===== src/rtl/uart_pkg.sv =====
// Shared types for the UART receiver: FSM state encoding and frame geometry.
// The PARITY state exists only when UART_RX_PARITY_EN is defined.
package uart_pkg;

   localparam int UART_DATA_BITS = 8;

   typedef enum logic [2:0] {
      ST_IDLE,
      ST_START,
      ST_DATA,
`ifdef UART_RX_PARITY_EN
      ST_PARITY,
`endif
      ST_STOP
   } uart_rx_state_t;

`ifdef UART_RX_PARITY_EN
   // Even parity: the transmitted parity bit equals the XOR of the data bits.
   function automatic logic even_parity(input logic [UART_DATA_BITS-1:0] data);
      return ^data;
   endfunction
`endif

endpackage


===== src/rtl/sync_2ff.sv =====
// Generic two-flop synchronizer for a single asynchronous bit.
// RESET_VAL sets what both stages hold while reset is asserted.
module sync_2ff #(
   parameter logic RESET_VAL = 1'b0
) (
   input  logic clk,
   input  logic rst,
   input  logic d,
   output logic q
);

   logic meta_q;
   logic sync_q;

   always_ff @(posedge clk or posedge rst) begin
      if (rst) begin
         meta_q <= RESET_VAL;
         sync_q <= RESET_VAL;
      end else begin
         meta_q <= d;
         sync_q <= meta_q;
      end
   end

   assign q = sync_q;

endmodule


===== src/rtl/uart_rx.sv =====
// 8N1 serial receiver (8E1 when UART_RX_PARITY_EN is defined) feeding the keyboard buffer.
// Good frames strobe rx_done with rx_data; bad stop or parity strobes frame_err instead.
module uart_rx
   import uart_pkg::*;
#(
   parameter int CLKS_PER_BIT = 868
) (
   input  logic                      clk,
   input  logic                      reset,
   input  logic                      rx,
   output logic [UART_DATA_BITS-1:0] rx_data,
   output logic                      rx_done,
   output logic                      frame_err,
   output logic                      busy
);

   localparam int TW = $clog2(CLKS_PER_BIT);
   localparam int HALF = (CLKS_PER_BIT - 1) / 2;
   localparam logic [TW-1:0] START_LAST = TW'(HALF - 1);
   localparam logic [TW-1:0] BIT_LAST = TW'(CLKS_PER_BIT - 1);
   localparam logic [2:0] IDX_LAST = 3'(UART_DATA_BITS - 1);

   logic rx_s;

   uart_rx_state_t              state_q, state_d;
   logic [TW-1:0]               timer_q, timer_d;
   logic [2:0]                  idx_q, idx_d;
   logic [UART_DATA_BITS-1:0]   shift_q, shift_d;
   logic [UART_DATA_BITS-1:0]   rx_data_q, rx_data_d;
   logic                        done_q, done_d;
   logic                        err_q, err_d;
   logic                        busy_q, busy_d;
   logic                        bit_end;
   logic                        stop_ok;
`ifdef UART_RX_PARITY_EN
   logic                        par_err_q, par_err_d;
`endif

   sync_2ff #(
      .RESET_VAL (1'b1)
   ) u_sync (
      .clk (clk),
      .rst (reset),
      .d   (rx),
      .q   (rx_s)
   );

   // A sample is taken on the edge where the timer would reach its target,
   // so the START sample lands HALF cycles and each bit CLKS_PER_BIT cycles later.
   assign bit_end = (timer_q == BIT_LAST);

   always_comb begin
      state_d   = state_q;
      timer_d   = timer_q;
      idx_d     = idx_q;
      shift_d   = shift_q;
      rx_data_d = rx_data_q;
      done_d    = 1'b0;
      err_d     = 1'b0;
      busy_d    = (state_q != ST_IDLE);
      stop_ok   = rx_s;
`ifdef UART_RX_PARITY_EN
      par_err_d = par_err_q;
      stop_ok   = rx_s && !par_err_q;
`endif

      case (state_q)
         ST_IDLE: begin
            timer_d = '0;
            if (!rx_s) begin
               state_d = ST_START;
            end
         end

         ST_START: begin
            if (timer_q == START_LAST) begin
               timer_d = '0;
               idx_d   = '0;
               state_d = rx_s ? ST_IDLE : ST_DATA;
            end else begin
               timer_d = timer_q + 1'b1;
            end
         end

         ST_DATA: begin
            if (bit_end) begin
               timer_d = '0;
               shift_d[idx_q] = rx_s;
               if (idx_q == IDX_LAST) begin
`ifdef UART_RX_PARITY_EN
                  state_d = ST_PARITY;
`else
                  state_d = ST_STOP;
`endif
               end else begin
                  idx_d = idx_q + 1'b1;
               end
            end else begin
               timer_d = timer_q + 1'b1;
            end
         end

`ifdef UART_RX_PARITY_EN
         ST_PARITY: begin
            if (bit_end) begin
               timer_d   = '0;
               par_err_d = (rx_s != even_parity(shift_q));
               state_d   = ST_STOP;
            end else begin
               timer_d = timer_q + 1'b1;
            end
         end
`endif

         ST_STOP: begin
            if (bit_end) begin
               timer_d = '0;
               state_d = ST_IDLE;
               if (stop_ok) begin
                  rx_data_d = shift_q;
                  done_d    = 1'b1;
               end else begin
                  err_d = 1'b1;
               end
            end else begin
               timer_d = timer_q + 1'b1;
            end
         end

         default: begin
            state_d = ST_IDLE;
            timer_d = '0;
         end
      endcase
   end

   always_ff @(posedge clk or posedge reset) begin
      if (reset) begin
         state_q   <= ST_IDLE;
         timer_q   <= '0;
         idx_q     <= '0;
         shift_q   <= '0;
         rx_data_q <= '0;
         done_q    <= 1'b0;
         err_q     <= 1'b0;
         busy_q    <= 1'b0;
`ifdef UART_RX_PARITY_EN
         par_err_q <= 1'b0;
`endif
      end else begin
         state_q   <= state_d;
         timer_q   <= timer_d;
         idx_q     <= idx_d;
         shift_q   <= shift_d;
         rx_data_q <= rx_data_d;
         done_q    <= done_d;
         err_q     <= err_d;
         busy_q    <= busy_d;
`ifdef UART_RX_PARITY_EN
         par_err_q <= par_err_d;
`endif
      end
   end

   assign rx_data   = rx_data_q;
   assign rx_done   = done_q;
   assign frame_err = err_q;
   assign busy      = busy_q;

   // The buffer relies on a frame producing either data or an error, never both.
   a_done_err_exclusive : assert property (@(posedge clk) disable iff (reset) !(done_q && err_q));

endmodule


===== config.mk =====
export PLATFORM = asap7
export DESIGN_NAME = uart_rx
export DESIGN_NICKNAME = d
export VERILOG_FILES = /design/src/rtl/uart_pkg.sv /design/src/rtl/sync_2ff.sv /design/src/rtl/uart_rx.sv
export SDC_FILE = /design/constraint.sdc
export NUM_CORES = 1
export LEC_CHECK = 0
export CAP_MARGIN = 0
export CORE_ASPECT_RATIO = 0.7
export CORE_MARGIN = 1
export CORE_UTILIZATION = 35
export CORNER = TC
export CTS_CLUSTER_SIZE = 16
export DETAILED_ROUTE_END_ITERATION = 8
export DONT_BUFFER_PORTS = 1
export GPL_TIMING_DRIVEN = 0
export PLACE_DENSITY = 0.48
export SLEW_MARGIN = 25
export SYNTH_ARGS = -nofsm -noshare
export SYNTH_HDL_FRONTEND = slang
export SYNTH_SLANG_ARGS = --single-unit

===== constraint.sdc =====
# times in ps, capacitances in fF
create_clock -name clk -period 371 [get_ports clk]
set_input_delay 37.1 -clock clk [delete_from_list [all_inputs] [get_ports clk]]
set_output_delay 37.1 -clock clk [all_outputs]
set_load 2 [all_outputs]

# ---- Word level (Yosys, flattened, before mapping)
# Index checks and enable logic that the tools add are counted.
# Widths: inputs -> output; s select.
dict set report totals {
  reg_bits 37
  input_bits 3
  output_inout_bits 11
}
dict set report classes {
  n_addsub 2
  magnitude_cmp 2
  eq_ne 12
  n_mux 23
  reduce_logical 9
}
# cell count
set ops {}
lappend ops {{$mux 3} 8}
lappend ops {{$mux 10} 2}
lappend ops {{$pmux 10 s2} 1}
lappend ops {{$ne 2x2->1 const B} 6}
lappend ops {{$pmux 3 s4} 1}
lappend ops {{$add 10x1->10 const B} 1}
lappend ops {{$eq 10x10->1 const B} 1}
lappend ops {{$eq 10x9->1 const B} 1}
lappend ops {{$bwmux 8} 1}
lappend ops {{$mux 1} 7}
lappend ops {{$eq 3x2->1 const B} 2}
lappend ops {{$pmux 3 s2} 1}
lappend ops {{$reduce_and 5->1} 1}
lappend ops {{$lt 3x4->1 const B} 1}
lappend ops {{$reduce_and 4->1} 1}
lappend ops {{$add 3x1->3 const B} 1}
lappend ops {{$demux 1 s3} 1}
lappend ops {{$eq 3x1->1 const B} 1}
lappend ops {{$eq 3x3->1 const B} 1}
lappend ops {{$ge 3x1->1 const B} 1}
lappend ops {{$logic_not 3->1} 1}
lappend ops {{$reduce_and 3->1} 1}
lappend ops {{$reduce_bool 3->1} 1}
lappend ops {{$mux 2} 1}
lappend ops {{other kinds (4)} 4}

# ---- Logic depth before layout (Yosys ltp)
dict set report logic_depth {
  ltp_word 5
  mapped_depth 6
  depth_no_buf 4
}

# ---- Hierarchy
# From an unflattened synthesis, not the netlist that was laid out.
dict set report hier_totals {
  hier_cells 181
  hier_area_um2 26.390
}
# mod n_inst cells_per_inst area_per_inst_um2
set modules_own_cells {}
lappend modules_own_cells {uart_rx 1 175 25.369}
lappend modules_own_cells {sync_2ff 1 6 1.021}

# ---- Worst setup path after synthesis
# No wires, ideal clock.
dict set report synth_timing {
  path_kind {register to register}
  startpoint {register timer_q[0]}
  endpoint {register rx_data_q[0], in the netlist rx_data[0]}
  setup_ps 8.6
  t_arrival_ps 263.0
  t_required_ps 362.4
  slack_ps 99.4
  path_stages_with_launch 7
  cell_sequence {DFFASRHQNx1 OR2x6 OR5x1 BUFx6f BUFx12f OR4x1 OA21x2}
}
dict set report synth_between {
  elab_chain_cells 2
}
# item line_no
set synth_lines {}
lappend synth_lines {{from (decl)} uart_rx.sv:26} ;# logic [TW-1:0] timer_q, timer_d;
lappend synth_lines {{from (signal assigned)} uart_rx.sv:152} ;# timer_q <= timer_d;
lappend synth_lines {{$eq 10x10->1} uart_rx.sv:50} ;# assign bit_end = (timer_q == BIT_LAST);
lappend synth_lines {{$reduce_and 3->1 (no source line)} --}
lappend synth_lines {{to (signal assigned)} uart_rx.sv:155} ;# rx_data_q <= rx_data_d;
lappend synth_lines {{to (decl)} uart_rx.sv:29} ;# logic [UART_DATA_BITS-1:0] rx_data_q, rx_data_d;
# No other way between the ends.
# A chain may end at the register's enable or synchronous reset.

# ---- Worst setup path after layout
dict set report layout_timing {
  startpoint {register timer_q[0]}
  endpoint {register rx_data_q[4], in the netlist rx_data[4]}
}
# The elaborated chain is that of the path after synthesis.

==> results.ini <==
[outcome]
outcome = complete, no violations

[sta]
max_slew_margin_pct = 75.6
whs_ps = 14.8
worstMarginPinSlew_ps = 77.9
post-route-period-util_pct = 79.6
setup_violations = 0
finClkSkew_ps = 3.03
fmax_mhz = 3390
setup_slack_ps = 75.8
fin_crit_ps = 295
setup_tns_ps = 0
drv_slew = 0
hold_violations = 0
rsz0062_at_grt = no

[floorplanning]
core_area_um2 = 78.3
die_y_um = 9.54
die_area_um2 = 122
start_util_pct = 36.3
row_count = 27
io_pins = 14
die_w_um = 12.8

[synth]
synth_ff_type = DFFASRHQNx1
synth_fa_ha_area_share_pct = 0
synth_xor_xnor_area_share_pct = 1.69
syn_area_per_cell_um2 = 0.146
synth_simple_gate_area_share_pct = 26.7
synth_warnings = 1
synth-seq-cells = 36
syn_area_um2 = 28.4
synth_comb_area_leader = simple AND/OR/NAND/NOR gates
syn_inst = 195
yosysUniqueCellTypes = 30
ys_seq_area_share_pct = 48.0
async_flop_share_pct = 100
synth-compound-area-share_pct = 14.7

[clock_network]
h-tree-depth = 2
cts_tree = built
cts_buffers = 5
clk_latency_ps = 55
root_buffer = BUFx4
clk_path_buf_depth = 2
cts_setup_buffers = 0
cts.clk_slew.worst_paths_ps = 21
clock_sinks = 36

[global_route]
grt_max_degree = 20
grt_pass1_wl_um = 890
track_usage_pct = 5.85
grt.overflow.total = 0
grt_pass1_vias = 1737

[critical_path]
crit_family = simple AND/OR/NAND/NOR gates
slowest_stage = DFFASRHQNx1
cp-start-kind = register
crit_chain = OR2x6 > OR5x1 > BUFx6f > NOR3x1 > OA21x2
cp_data_required_time_ps = 409
arrival_ps = 334
crit_path_max_fanout = 10
crit_path_end_kind = register
crit_buf_inv = 1
crit_type = register to register
reg2reg_slack_ps = 76
max_stage_delay_ps = 86

[detailed_routing]
num_vias = 1990
drt_iter0_markers = 67
drc = 0
routedWlPerCell_um = 1.83
first_pass_iters = 3
antenna_left = 0
vias_per_cell = 6.68
wl_um = 545

[power_and_ir_drop]
power.leakage_uw = 0.0254
power_uw = 150
vdd_drop_max_mv = 1.58
pwr_density_cell_mw_per_mm2 = 4550

[final_layout]
drive_gt1_share_pct = 29.1
syn_to_final_growth_pct = 16.2
instances_no_fill = 298
num_antenna_cells = 0
finalNetCount = 247

[hold_path]
hp-class = input pin to register

[placement]
gp_congestion = 0.543
place.detailed.instances = 285
dp_slack_ps = 80.4
portBuffers = 0
dp_hpwl_um = 404

[job]
max-cap-violations = 0

report_power, final:
part	internal (µW)	switching, µW	total (µW)
registers	67.4	0.266	67.7
clock network	38.3	36.8	75.1
logic	1.64	5.79	7.45
per-stage QoR:
| stage | area [µm²] | utilization, % |
|---|---|---|
| 2_1_floorplan | 30.0 | - |
| 4_1_cts | 33.0 | 42.2 |
| 5_1_grt | 33.0 | 42.2 |
| 6_report | 33.0 | 42.2 |
| 3_5_place_dp | 31.8 | 40.6 |
| 3_3_place_gp | 31.5 | 40.3 |
state kept, by name, summed over array words and instances (netlist names):
register	cells
busy	1
frame_err	1
idx_q	3
rx_data	8
rx_done	1
shift_q	8
state_q	2
timer_q	10
u_sync.meta_q	1
u_sync.q	1
cells in the final DEF (no fill, tap or decap):
master and instances:
DFFASRHQNx1 36, TIEHIx1 36, INVx1 31, OA21x2 22, OR4x1 17, BUFx2 14
AND4x1 12, OR5x1 12, NAND2x1 9, OA211x2 7, AND2x2 6, AND3x1 5
BUFx4 5, OR2x2 4, NOR2x1 3, OR3x1 3, BUFx3 2, BUFx12f 2
AO21x1 2, AO32x1 2, XOR2x2 2, AND5x1 1, OR2x6 1, BUFx6f 1
NOR3x1 1, NAND3x1 1, AOI21x1 1, AO211x2 1, AO31x2 1, OAI21x1 1
XNOR2x2 1, INVx2 1, BUFx10 1
kinds of logic (layout without fill, tap and decap cells):
kind of cell           count (synthesis)  in the layout
AO/OA/AOI/OAI                         37             37
XOR/XNOR                               3              3
buffers and inverters                 43             57
flip-flops                            36             36
other                                  1             36
AND/OR/NAND/NOR                       75             75
final timing paths:
path                                         start                 endpoint  cells past startpoint
min reg2reg                u_sync.meta_q$_DFF_PP1_       u_sync.q$_DFF_PP1_                      1
min in group asynchronous                    reset     timer_q[0]$_DFF_PP0_                      4
min                                             rx  u_sync.meta_q$_DFF_PP1_                      3
max                           timer_q[0]$_DFF_PP0_   rx_data[4]$_DFFE_PP0P_                      5
max reg2reg                   timer_q[0]$_DFF_PP0_   rx_data[4]$_DFFE_PP0P_                      5
max in group asynchronous                    reset   shift_q[3]$_DFFE_PP0P_                      4
area by class of cell:
class	instances	area [µm²]
fill	428	45.3
sequential	36	13.6
multi-input combinational	115	12.2
tap	54	1.57
tie	36	1.57
inverter	32	1.41
buffer	11	1.09
clock buffer	7	0.787
timing repair buffer	7	0.700
synthesized netlist by cell type, types with 2 or more instances:
cell type / number / share of area [%]
AO32x1: 2 / 0.82
AO21x1: 2 / 0.62
BUFx2: 7 / 1.8
NAND2x1: 9 / 2.8
OR4x1: 17 / 6.1
NOR2x1: 3 / 0.92
AND4x1: 12 / 4.3
DFFASRHQNx1: 36 / 48
AND2x2: 6 / 1.8
OR3x1: 3 / 0.92
OR2x2: 4 / 1.2
OR5x1: 12 / 4.9
XOR2x2: 2 / 1.1
INVx1: 32 / 4.9
AND3x1: 5 / 1.5
OA21x2: 22 / 7.9
OA211x2: 7 / 2.9
BUFx3: 2 / 0.62
layer usage:
layer | GRT usage, % | wire length (µm) | vias to the layer above | part of all wire (%)
M7 | 0 | 0 | - | 0
M6 | 0 | 0 | 0 | 0
M5 | 1.37 | 8 | 0 | 1.5
M4 | 1.89 | 36 | 14 | 6.6
M3 | 9.30 | 222 | 89 | 41
M2 | 16.3 | 277 | 1129 | 51
M1 | - | - | 758 | -
tightest hold or removal path, cell delays in order:
cell and delay, ps:
BUFx2 15, BUFx2 17, BUFx2 17
repair_timing:
item / in CTS / in global routing
hold endpoints to repair: 18 / 0
gates resized for setup: 0 / 0
hold buffers: 6 / 0
setup endpoints to repair: 0 / 0
Note: power is estimated with default switching activity, not from simulation.
